$ cat src/rtl/count_ctrl_pkg.sv
// Shared types and constants for the count_ctrl run/pause/load controller.
package count_ctrl_pkg;

  localparam int unsigned DIGIT_W = 4;
  localparam logic [DIGIT_W-1:0] MAX_DIGIT = 4'd9;

  typedef enum logic [1:0] {
    IDLE  = 2'd0,
    RUN   = 2'd1,
    PAUSE = 2'd2
  } state_e;

  function automatic logic bcd_ok(input logic [DIGIT_W-1:0] v);
    return v <= MAX_DIGIT;
  endfunction

endpackage

$ cat src/rtl/count_ctrl_if.sv
// Control bus from count_ctrl to the downstream BCD counter.
interface count_ctrl_if;
  import count_ctrl_pkg::*;

  logic               cnt_en;
  logic               ud;
  logic [DIGIT_W-1:0] start_vl;
  logic [DIGIT_W-1:0] stop_vl;
  logic               load;

  modport master (output cnt_en, output ud, output start_vl, output stop_vl, output load);
  modport slave  (input  cnt_en, input  ud, input  start_vl, input  stop_vl, input  load);
endinterface

$ cat src/rtl/count_ctrl_debounce.sv
// Button conditioner: 2-flop synchronizer, stability counter, rising-edge press pulse.
module count_ctrl_debounce #(
  parameter int unsigned DEB_CYCLES = 1_000_000
) (
  input  logic clk,
  input  logic rst,
  input  logic btn_raw,
  output logic press
);

  localparam int unsigned CW = (DEB_CYCLES > 1) ? $clog2(DEB_CYCLES) : 1;
  localparam logic [CW-1:0] CNT_MAX = CW'(DEB_CYCLES - 1);

  logic          sync1_q, sync1_d;
  logic          sync2_q, sync2_d;
  logic          level_q, level_d;
  logic          press_q, press_d;
  logic [CW-1:0] cnt_q, cnt_d;

  // Level flips only after DEB_CYCLES consecutive cycles of disagreement.
  always_comb begin
    sync1_d = btn_raw;
    sync2_d = sync1_q;
    level_d = level_q;
    cnt_d   = '0;
    press_d = 1'b0;
    if (sync2_q != level_q) begin
      if (cnt_q == CNT_MAX) begin
        level_d = sync2_q;
        press_d = sync2_q;
      end else begin
        cnt_d = cnt_q + CW'(1);
      end
    end
  end

  always_ff @(posedge clk) begin
    if (rst) begin
      sync1_q <= 1'b0;
      sync2_q <= 1'b0;
      level_q <= 1'b0;
      press_q <= 1'b0;
      cnt_q   <= '0;
    end else begin
      sync1_q <= sync1_d;
      sync2_q <= sync2_d;
      level_q <= level_d;
      press_q <= press_d;
      cnt_q   <= cnt_d;
    end
  end

  assign press = press_q;

endmodule

$ cat src/rtl/count_ctrl.sv
// Run/pause/load controller producing count ticks and range bounds for a BCD counter.
// Optional build macro COUNT_CTRL_UD_LOCK_EN freezes the direction while running.
module count_ctrl
  import count_ctrl_pkg::*;
#(
  parameter int unsigned TICK_DIV   = 100_000_000,
  parameter int unsigned DEB_CYCLES = 1_000_000
) (
  input  logic               clk,
  input  logic               rst,
  input  logic               btn_run,
  input  logic               btn_load,
  input  logic               sw_ud,
  input  logic [DIGIT_W-1:0] sw_start,
  input  logic [DIGIT_W-1:0] sw_stop,
  count_ctrl_if.master       cnt_if,
  output logic [1:0]         state,
  output logic               cfg_err
);

  localparam int unsigned PW = (TICK_DIV > 1) ? $clog2(TICK_DIV) : 1;
  localparam logic [PW-1:0] PRESC_MAX = PW'(TICK_DIV - 1);

  logic run_press, load_press;

  count_ctrl_debounce #(.DEB_CYCLES(DEB_CYCLES)) u_deb_run (
    .clk(clk), .rst(rst), .btn_raw(btn_run), .press(run_press)
  );

  count_ctrl_debounce #(.DEB_CYCLES(DEB_CYCLES)) u_deb_load (
    .clk(clk), .rst(rst), .btn_raw(btn_load), .press(load_press)
  );

  logic               ud_s1_q, ud_s2_q;
  logic [DIGIT_W-1:0] start_s1_q, start_s2_q, stop_s1_q, stop_s2_q;

  state_e             state_q, state_d;
  logic [PW-1:0]      presc_q, presc_d;
  logic [DIGIT_W-1:0] start_q, start_d, stop_q, stop_d;
  logic               ud_q, ud_d;
  logic               cnt_en_q, cnt_en_d;
  logic               load_q, load_d;
  logic               cfg_err_q, cfg_err_d;
  logic               load_take;

  // Switch synchronizers.
  always_ff @(posedge clk) begin
    if (rst) begin
      ud_s1_q    <= 1'b0;
      ud_s2_q    <= 1'b0;
      start_s1_q <= '0;
      start_s2_q <= '0;
      stop_s1_q  <= '0;
      stop_s2_q  <= '0;
    end else begin
      ud_s1_q    <= sw_ud;
      ud_s2_q    <= ud_s1_q;
      start_s1_q <= sw_start;
      start_s2_q <= start_s1_q;
      stop_s1_q  <= sw_stop;
      stop_s2_q  <= stop_s1_q;
    end
  end

  // Next state, config latch and prescaler; load has priority outside RUN, run inside it.
  always_comb begin
    state_d   = state_q;
    presc_d   = presc_q;
    start_d   = start_q;
    stop_d    = stop_q;
    cfg_err_d = cfg_err_q;
    load_d    = 1'b0;
    cnt_en_d  = 1'b0;
    load_take = 1'b0;

    case (state_q)
      IDLE: begin
        if (load_press)     load_take = 1'b1;
        else if (run_press) state_d   = RUN;
      end
      RUN: begin
        if (run_press) state_d = PAUSE;
      end
      PAUSE: begin
        if (load_press) begin
          load_take = 1'b1;
          state_d   = IDLE;
        end else if (run_press) begin
          state_d = RUN;
        end
      end
      default: state_d = IDLE;
    endcase

    if (load_take) begin
      if (bcd_ok(start_s2_q) && bcd_ok(stop_s2_q)) begin
        start_d   = start_s2_q;
        stop_d    = stop_s2_q;
        cfg_err_d = 1'b0;
        load_d    = 1'b1;
      end else begin
        cfg_err_d = 1'b1;
      end
    end

    // Fresh start clears phase; pause and resume edges leave it untouched.
    if (state_q == IDLE && state_d == RUN) begin
      presc_d = '0;
    end else if (state_q == RUN && state_d == RUN) begin
      presc_d = (presc_q == PRESC_MAX) ? '0 : presc_q + PW'(1);
    end
    cnt_en_d = (state_d == RUN) && (presc_d == PRESC_MAX);

`ifdef COUNT_CTRL_UD_LOCK_EN
    ud_d = (state_q == RUN) ? ud_q : ud_s2_q;
`else
    ud_d = ud_s2_q;
`endif
  end

  always_ff @(posedge clk) begin
    if (rst) begin
      state_q   <= IDLE;
      presc_q   <= '0;
      start_q   <= '0;
      stop_q    <= MAX_DIGIT;
      ud_q      <= 1'b0;
      cnt_en_q  <= 1'b0;
      load_q    <= 1'b0;
      cfg_err_q <= 1'b0;
    end else begin
      state_q   <= state_d;
      presc_q   <= presc_d;
      start_q   <= start_d;
      stop_q    <= stop_d;
      ud_q      <= ud_d;
      cnt_en_q  <= cnt_en_d;
      load_q    <= load_d;
      cfg_err_q <= cfg_err_d;
    end
  end

  assign cnt_if.cnt_en   = cnt_en_q;
  assign cnt_if.ud       = ud_q;
  assign cnt_if.start_vl = start_q;
  assign cnt_if.stop_vl  = stop_q;
  assign cnt_if.load     = load_q;
  assign state           = state_q;
  assign cfg_err         = cfg_err_q;

endmodule

$ cat src/flat_wrapper.sv
// flat-port wrapper written by rule: the top's interface ports become plain ports
module count_ctrl_flat import count_ctrl_pkg::*;
#(
  parameter int unsigned TICK_DIV   = 100_000_000,
  parameter int unsigned DEB_CYCLES = 1_000_000
)
  (clk, rst, btn_run, btn_load, sw_ud, sw_start, sw_stop, state, cfg_err, cnt_if_cnt_en, cnt_if_ud, cnt_if_start_vl, cnt_if_stop_vl, cnt_if_load);
  count_ctrl_if cnt_if_i ();
  input  logic clk;
  input  logic rst;
  input  logic btn_run;
  input  logic btn_load;
  input  logic sw_ud;
  input  logic [DIGIT_W-1:0] sw_start;
  input  logic [DIGIT_W-1:0] sw_stop;
  output logic [1:0] state;
  output logic cfg_err;
  output wire logic [$bits(cnt_if_i.cnt_en)-1:0] cnt_if_cnt_en;
  output wire logic [$bits(cnt_if_i.ud)-1:0] cnt_if_ud;
  output wire logic [$bits(cnt_if_i.start_vl)-1:0] cnt_if_start_vl;
  output wire logic [$bits(cnt_if_i.stop_vl)-1:0] cnt_if_stop_vl;
  output wire logic [$bits(cnt_if_i.load)-1:0] cnt_if_load;
  assign cnt_if_cnt_en = cnt_if_i.cnt_en;
  assign cnt_if_ud = cnt_if_i.ud;
  assign cnt_if_start_vl = cnt_if_i.start_vl;
  assign cnt_if_stop_vl = cnt_if_i.stop_vl;
  assign cnt_if_load = cnt_if_i.load;
  count_ctrl #(.TICK_DIV(TICK_DIV), .DEB_CYCLES(DEB_CYCLES)) u_core (.clk(clk), .rst(rst), .btn_run(btn_run), .btn_load(btn_load), .sw_ud(sw_ud), .sw_start(sw_start), .sw_stop(sw_stop), .cnt_if(cnt_if_i), .state(state), .cfg_err(cfg_err));
endmodule
$ cat config.mk
export PLATFORM = ihp-sg13g2
export DESIGN_NAME = count_ctrl_flat
export DESIGN_NICKNAME = d
export VERILOG_FILES = /design/src/rtl/count_ctrl_pkg.sv /design/src/rtl/count_ctrl_if.sv /design/src/rtl/count_ctrl_debounce.sv /design/src/rtl/count_ctrl.sv /design/src/flat_wrapper.sv
export SDC_FILE = /design/constraint.sdc
export NUM_CORES = 1
export LEC_CHECK = 0
export BUFFER_PORTS_ARGS = -buffer_cell sg13g2_buf_2
export CAP_MARGIN = 10
export CORE_ASPECT_RATIO = 1.1
export CORE_MARGIN = 22
export CORE_UTILIZATION = 41
export CTS_CLUSTER_SIZE = 8
export DETAILED_ROUTE_END_ITERATION = 6
export PLACE_DENSITY = 0.67
export SLEW_MARGIN = 15
export SYNTH_ARGS = -nofsm -noshare
export SYNTH_HDL_FRONTEND = slang
export SYNTH_SLANG_ARGS = --single-unit
$ cat constraint.sdc
create_clock -name clk -period 2.3 [get_ports clk]
set_input_delay 0.345 -clock clk [delete_from_list [all_inputs] [get_ports clk]]
set_output_delay 0.345 -clock clk [all_outputs]
set_load 0.05 [all_outputs]
== Yosys cells after proc, flatten, opt, wreduce, memory -nomap -nowiden ==
Cells that the tools add are included.
Operators by class
  mux-type cells: 12
  add/sub/neg operators: 3
  reductions and logical operators: 14
  bitwise operators: 5
  magnitude comparators: 2
  eq/ne operators: 9
Operators by type and width (count)
  27-bit two-way mux: 3
  27-bit == test, second input constant: 2
  20-bit by 1-bit adder with 20-bit output, second input constant: 2
  20-bit == test, second input constant: 2
  27-bit by 1-bit adder with 27-bit output, second input constant: 1
  3-bit OR reduction: 4
  4-bit less-or-equal comparator, second input constant: 2
  2-bit two-way mux: 4
  2-bit case mux with 3 select lines: 1
  2-bit AND reduction: 3
  1-bit inverter: 5
  2-bit by 1-bit == test with 1-bit output, second input constant: 2
  1-bit logical AND: 4
  1-bit two-way mux: 4
  2-bit OR reduction: 2
  2-bit == test, second input constant: 1
  2-bit zero test: 1
  1-bit != test: 2
Storage, ports and cells
  bits of input ports: 13
  register bits: 107
  logic and storage cells: 69

== Longest topological paths before layout ==
Gate-level depths: netlist of run 1.
  depth in word-level cells: 9
  depth in mapped cells: 9

== By module ==
From an unflattened synthesis of run 1, not the netlist that was laid out.
Unflattened totals
  cell total of the unflattened synthesis: 488
  area, all modules: 9095.6 um2
Modules (own cells, without submodules)
  count_ctrl: cells an instance 270, area an instance 4955.1 um2, times used 1, seq. area each 2890.3 um2
  count_ctrl_debounce: cells an instance 109, area an instance 2070.2 um2, times used 2, seq. area each 1175.7 um2

== Worst setup path after synthesis of run 1 ==
No wires, ideal clock.
  kind: flip-flop to flip-flop
  start point: register u_core.state_q[0], in the netlist u_core.state[0]
  end point: register u_core.cnt_en_q, in the netlist u_core.cnt_if.cnt_en
  setup slack: 0.807 ns
  cell stages (with the launch flop): 9
  period minus slack after synthesis: 1.493 ns
  arrival time: 1.357 ns
  path buffers: 2
  path through: dfrbpq_1 nor2b_1 buf_2 and3_1 and4_1 buf_1 mux2_1 nand4_1 nor4_2
On the way
  longest elaborated chain between the ends: 9
  elaborated cells on any way between the ends: 15
  those cells by class: eq/ne (4); mux (7); reduce/logical (4)
RTL lines
  start, declared: line count_ctrl.sv:37  | state_e state_q, state_d;
  start signal, assigned: line count_ctrl.sv:132  | state_q <= state_d;
  2-bit two-way mux: line count_ctrl.sv:79, count_ctrl.sv:88
  2-bit two-way mux (on tied branches): line count_ctrl.sv:85, count_ctrl.sv:78
  2-bit case mux with 3 select lines: line count_ctrl.sv:76  | case (state_q)
  2-bit by 1-bit == test with 1-bit output: line count_ctrl.sv:107, count_ctrl.sv:109, count_ctrl.sv:112
  1-bit logical AND: line count_ctrl.sv:109  | end else if (state_q == RUN && state_d == RUN) begin
  27-bit two-way mux: line count_ctrl.sv:109
  27-bit two-way mux: line count_ctrl.sv:107  | if (state_q == IDLE && state_d == RUN) begin
  27-bit == test: line count_ctrl.sv:112  | cnt_en_d = (state_d == RUN) && (presc_d == PRESC_MAX);
  1-bit logical AND *: line count_ctrl.sv:112
  end signal, assigned: line count_ctrl.sv:137  | cnt_en_q <= cnt_en_d;
  end, declared: line count_ctrl.sv:41  | logic cnt_en_q, cnt_en_d;
Every way passes the cells marked *; elsewhere a longest branch is shown, timed or not.
A chain may end at the register's enable or synchronous reset.

== Worst setup path in the final report of run 1 ==
Ends and elaborated chain as after synthesis.

==> results of run 1 <==
[cells by family (layout without fill, tap and decap cells)]
logic type / after synthesis / in the layout / synth area share
xor+xnor: 65 / 65 / 0.103
flops: 107 / 107 / 0.575
buf+inv: 40 / 77 / 0.0344
compound gates: 19 / 19 / 0.0203
mux: 9 / 9 / 0.0179
other cells: 1 / 107 / 0.000796
simple gates: 250 / 250 / 0.249
[worst reg2reg max path, stage by stage, from the launching register on]
cell and delay, ns:
dfrbpq_1 0.22, nor2b_1 0.22, nand4_1 0.30, nor2_2 0.20
xor2_1 0.17, nand4_1 0.16, nor4_2 0.15
[cell type report]
| type | count | area [sq um] |
|---|---|---|
| tie | 107 | 777 |
| inverter | 15 | 81.6 |
| multi-input combinational | 343 | 3560 |
| sequential | 107 | 5240 |
| clock buffer | 17 | 749 |
| timing repair buffer | 40 | 337 |
| fill | 1251 | 11200 |
| clock inverter | 5 | 27.2 |
[cell usage in the layout (no fill, tap or decap), types with 2 or more instances in the layout]
master and instances:
dfrbpq_1 107, tiehi 107, nor2_1 78, xor2_1 33, nor2b_1 33, xnor2_1 32, nand2_1 29, buf_2 26
nand3_1 25, inv_1 20, and2_1 19, nand4_1 19, buf_16 16, buf_1 14, nor4_1 10, and4_1 9
mux2_1 9, o21ai_1 8, a21oi_1 8, and3_1 5, nand2b_1 5, or4_1 4, nor3_1 4, nor3_2 2
nor4_2 2, or2_1 2, nand3b_1 2, a21o_1 2
[final timing paths]
path	start	endpoint	slack, ns	cells past startpoint
setup / recovery	u_core.state[0]	u_core.cnt_if.cnt_en	0.75	6
hold / removal	sw_stop[2]	u_core.stop_s1_q[2]	0.20	2
setup reg to reg	u_core.state[0]	u_core.cnt_if.cnt_en	0.75	6
hold reg to reg	u_core.start_s1_q[2]	u_core.start_s2_q[2]	0.26	1
[through the flow]
| step | hold slack [ns] | utilization | instance area (sq um) | setup WS, ns |
|---|---|---|---|---|
| 3_3_place_gp | 0.248 | 0.454 | 10000 | 0.839 |
| 3_5_place_dp | 0.249 | 0.454 | 10000 | 0.770 |
| 5_1_grt | 0.185 | 0.489 | 10800 | 0.617 |
| 2_1_floorplan | 0.246 | - | 9890 | 0.807 |
| 4_1_cts | 0.190 | 0.489 | 10800 | 0.757 |
| 6_report | 0.201 | 0.489 | 10800 | 0.754 |
[state kept, by name, indices dropped and copies added, names as in the netlist, 2 cells and up]
| signal | flops |
|---|---|
| u_core.presc_q | 27 |
| u_core.u_deb_load.cnt_q | 20 |
| u_core.u_deb_run.cnt_q | 20 |
| u_core.cnt_if.start_vl | 4 |
| u_core.cnt_if.stop_vl | 4 |
| u_core.start_s1_q | 4 |
| u_core.start_s2_q | 4 |
| u_core.stop_s1_q | 4 |
| u_core.stop_s2_q | 4 |
| u_core.state | 2 |
[report_power, final]
part | internal (uW) | switching [uW]
clock network | 1050 | 512
registers | 2530 | 4.25
logic | 17.8 | 38.3
total | 3600 | 555
[metal layers]
metal   share of wire  up-vias  track usage
Metal2           0.58     1435        0.126
Metal4          0.026        2     0.000245
Metal3           0.39       53       0.0693
Metal1              -     1888            -
Metal5         0.0012        -            0
==> run metrics, run 1 <==
outcome complete, but fails checks; failing checks max-fanout violations; total grt overflow 0; Total Routing Usage GR 0.0473; IO buf count 26; Worst path max stage delay 0.30 ns; Iteration-0 DRC Markers 127; Horiz. Die Dim 186 um; Crit Path Class reg2reg; worst slew pin tran 0.332 ns; Commonest cells post-synth dfrbpq_1 (107), nor2_1 (78), nor2b_1 (33), xor2_1 (33), xnor2_1 (32); Post-Syn Area 9120 sq um; clock latency on the worst-skew pair 0.29 ns; DRC 0; routed vias/inst 5.33; drt first pass iters 4; skew final 0.00518 ns; Metal4 routed WL 315 um; Max-Cap Viols 0; Crit path top cell by count nand4_1; Yosys top cell by area dfrbpq_1; Via Count 3,378; CP Cell Sequence nor2b_1 > nand4_1 > nor2_2 > xor2_1 > nand4_1 > nor4_2; Worst-path clk slew 0.03 ns; Placed Cells 612; largest net degree at the start of global routing 17; tap cells 0; pins over their fanout limit 1; Metal2 Routed Length 7.02 mm; Routed Antenna Nets 0; die area 37,300 sq um; crit-path leading delay family simple AND/OR/NAND/NOR gates; count of cell types in the netlist 32; clock buffer depth 2; layout cell share with drive strength beyond 1 0.0773; Starting Density 0.414; gp weighted congestion 0.457; row cnt 41; Metal3 WL 4.80 mm; synthesized netlist cell count 491; yosys warns 1; die height 200 um; synth top area cells dfrbpq_1 (57%), nor2_1 (6.2%), xor2_1 (5.3%), xnor2_1 (5.1%), nor2b_1 (3.3%); TNS Setup 0 ns; Synth top area share 0.575; critical path fanouts, max 5; Syn Area/Cell 18.6 sq um; first-pass GRT wire length 20.6 mm; Startpoint Class flop; CTS buffer count 17; leakage 0.755 uW; antenna violations before repair 0; CP Capture Type flop; period utilization 0.672; maximum vdd drop 13,000 uV; Final min period 1.55 ns; Yosys reg bits 107; # setup viols final 0; Seq/Total Area, Yosys 0.575; CP bufs+invs 0; Pwr Density 385 nW/um^2; core area 22,000 sq um; Critical Path AT 1.70 ns; WP data required 2.46 ns; relative slew slack 0.868; RSZ-0062 raised after global routing false; post-detail-place hpwl 9.41 mm; H-Tree Depth 4; Net count, final 644; CTS tree done; final std cells w/o fill 634; Synth Flop Type dfrbpq_1; Clock Tree Root buf_8; Slew Viols, Final 0; Power Total 4150 uW; Final Hold Viols 0; top-count cell post-synth dfrbpq_1; Slowest cell on crit path nand4_1; Post CTS Setup Buffer Count 0; HP Class in2reg; post_cts resized 0; # hold bufs at CTS 0; Area growth syn-to-layout 18.1%; vias in the first global route 3,580; Fmax 647 MHz; final wirelength 12.1 mm; clock sinks 107; routed len/inst 19.2 um; I/O pins 27; # diodes 0
Note: power is estimated with default switching activity, not from simulation.
==> run 2: changes to the inputs <==
==> constraint.sdc (replaced) <==
create_clock -name clk -period 1.5 [get_ports clk]
set_input_delay 0.225 -clock clk [delete_from_list [all_inputs] [get_ports clk]]
set_output_delay 0.225 -clock clk [all_outputs]
set_load 0.05 [all_outputs]
==> run 2 against run 1 <==
Effect of this change:
- the flow still finishes with violations (max-fanout violations)
- cell area rose by 1.2%
- sequential power rose by 53%
- hold slack got worse by 0.12 ns
- flip-flop and latch count did not move
- non-clock buffer count rose by 14
- setup slack got worse by 0.65 ns
- first-iteration DRC count fell by 3.9%
- cell count rose by 2.2%
- combinational power rose by 55%
- count of clock-buffer cells in the layout did not move
- critical path type unchanged
- highest routed layer is now Metal4
==> run metrics, run 2 (synthesis results as in run 1) <==
Worst path max stage delay 0.23 ns (-0.07 ns); Starting Density 0.414 (unchanged); Metal2 GRT Util 0.127 (+0.000490); worst slew pin tran 0.268 ns (-0.0636 ns); Max-Cap Viols 0 (unchanged); final worst slack 0.101 ns (-0.652 ns); maximum vdd drop 6950 uV (-47%); Total Routing Usage GR 0.0471 (-0.000160); crit-path leading delay family simple AND/OR/NAND/NOR gates; clock sinks 107 (unchanged); routing usage on Metal3 0.0685 (-0.000753); Iteration-0 DRC Markers 122 (-3.9%); Final Hold Viols 0 (unchanged); critical path fanouts, max 7 (+2); die height 200 um (unchanged); IO buf count 26 (unchanged); biggest registers after layout u_core.presc_q x27, u_core.u_deb_load.cnt_q x20, u_core.u_deb_run.cnt_q x20; # hold bufs at CTS 0 (unchanged); max FFs per register 27 (unchanged); Slew Viols, Final 0 (unchanged); core area 22,000 sq um (unchanged); routed len/inst 18.8 um (-1.7%); Core Util, Final 0.495 (+0.00577); row cnt 41 (unchanged); HP Class in2reg; RSZ-0062 raised after global routing true; clock latency on the worst-skew pair 0.30 ns (about the same); # setup viols final 0 (unchanged); Fmax 715 MHz (+11%); Via Count 3,422 (+1.3%); WP data required 1.66 ns (-0.80 ns); tap cells 0 (unchanged); vias in the first global route 3,533 (-1.3%); CP Cell Sequence nor2b_1 > buf_2 > and3_1 > and4_1 > mux2_1 > nand4_1 > nor4_2; most frequent cells in the layout tiehi (107), dfrbpq_1 (106), nor2_1 (78); largest net degree at the start of global routing 17 (unchanged); drt first pass iters 4 (unchanged); H-Tree Depth 4 (unchanged); most common cell after layout, fill and taps aside tiehi; routed vias/inst 5.28 (-0.89%); Area growth syn-to-layout 19.5%; Slowest cell on crit path and4_1; outcome complete, but fails checks; I/O pins 27 (unchanged); first-pass GRT wire length 20.5 mm (-0.80%); antenna violations before repair 0 (unchanged); Metal4 Usage GRT 0 (-0.000245); global route hottest layer Metal2; pins over their fanout limit 1 (unchanged); CP bufs+invs 1 (+1); Routed Antenna Nets 0 (unchanged); Net count, final 658 (+2.2%); failing checks max-fanout violations; # diodes 0 (unchanged); post-detail-place hpwl 9.31 mm (-1.0%); Crit Path Class reg2reg; final wirelength 12.2 mm (+0.51%); gp weighted congestion 0.458 (+0.15%); Startpoint Class flop; Clock Tree Root buf_8; period utilization 0.933 (+0.260); relative slew slack 0.893 (+0.0254); CP Capture Type flop; layout cell share with drive strength beyond 1 0.0895 (+0.0122); clock buffer depth 2 (unchanged); Critical Path AT 1.56 ns (-0.14 ns); Final min period 1.40 ns (-0.148 ns); worst slack at placement 0.0805 ns (-0.690 ns); CTS buffer count 17 (unchanged); die area 37,300 sq um (unchanged); skew final 0.00979 ns (+0.00461 ns); total grt overflow 0 (unchanged); Reg with most FFs u_core.presc_q; Horiz. Die Dim 186 um (unchanged); Worst-path clk slew 0.03 ns (about the same); leakage 0.747 uW (-1.1%); DRC 0 (unchanged); Pwr Density 586 nW/um^2 (+52%); CTS tree done
## run 2: changes by cell type in the layout (fill, tap and decap cells not counted)
| cell | delta |
|---|---|
| nand2b_2 | +1 |
| dfrbpq_2 | +1 |
| dfrbpq_1 | -1 |
| buf_1 | +8 |
| nor3_1 | -1 |
| nor3_2 | +1 |
| nand2b_1 | -1 |
| buf_2 | +6 |
## run 2: repair_timing
action	in CTS	in global routing
setup buffers	0	2
resized for setup	0	4
setup endpoints to repair	0	7
## run 2: power by group
group / internal, uW / switching [uW]
sequential: 3880 / 6.21
clock: 1610 / 802
combinational: 28.2 / 58.6
## run 2: path summary, 6_finish.rpt
kind	startpoint	cells past startpoint	slack, ns	endpoint
min	sw_stop[0]	2	0.08	u_core.stop_s1_q[0]
max reg2reg	u_core.state[1]	7	0.10	u_core.cnt_if.cnt_en
max	u_core.state[1]	7	0.10	u_core.cnt_if.cnt_en
min reg2reg	u_core.stop_s1_q[3]	1	0.25	u_core.stop_s2_q[3]
## run 2: metal layers
metal / wire length, um / up-vias
Metal1: - / 1907
Metal2: 7000 / 1470
Metal3: 4880 / 45
Metal4: 319 / 0
Metal5: 0 / -
## run 2: area by class of cell
type	count	area [sq um]
clock inverters	5	27.2
repair buffers	54	450
flip-flops and latches	107	5240
multi-input cells	343	3570
inverters	15	81.6
fillers	1242	11100
tie cells	107	777
clock buffers	17	749
## run 2: per-stage QoR
| step | power (uW) | setup TNS (ns) | hold slack (ns) | cells | area [sq um] |
|---|---|---|---|---|---|
| after floorplan | 3990 | 0 | 0.246 | 597 | 9890 |
| after global placement | 4010 | 0 | 0.248 | 624 | 10100 |
| after detailed placement | 4010 | 0 | 0.251 | 624 | 10100 |
| after CTS | 6460 | 0 | 0.0650 | 646 | 10900 |
| after global routing | 6560 | -0.000725 | 0.0400 | 648 | 10900 |
| final | 6380 | 0 | 0.0779 | 648 | 10900 |
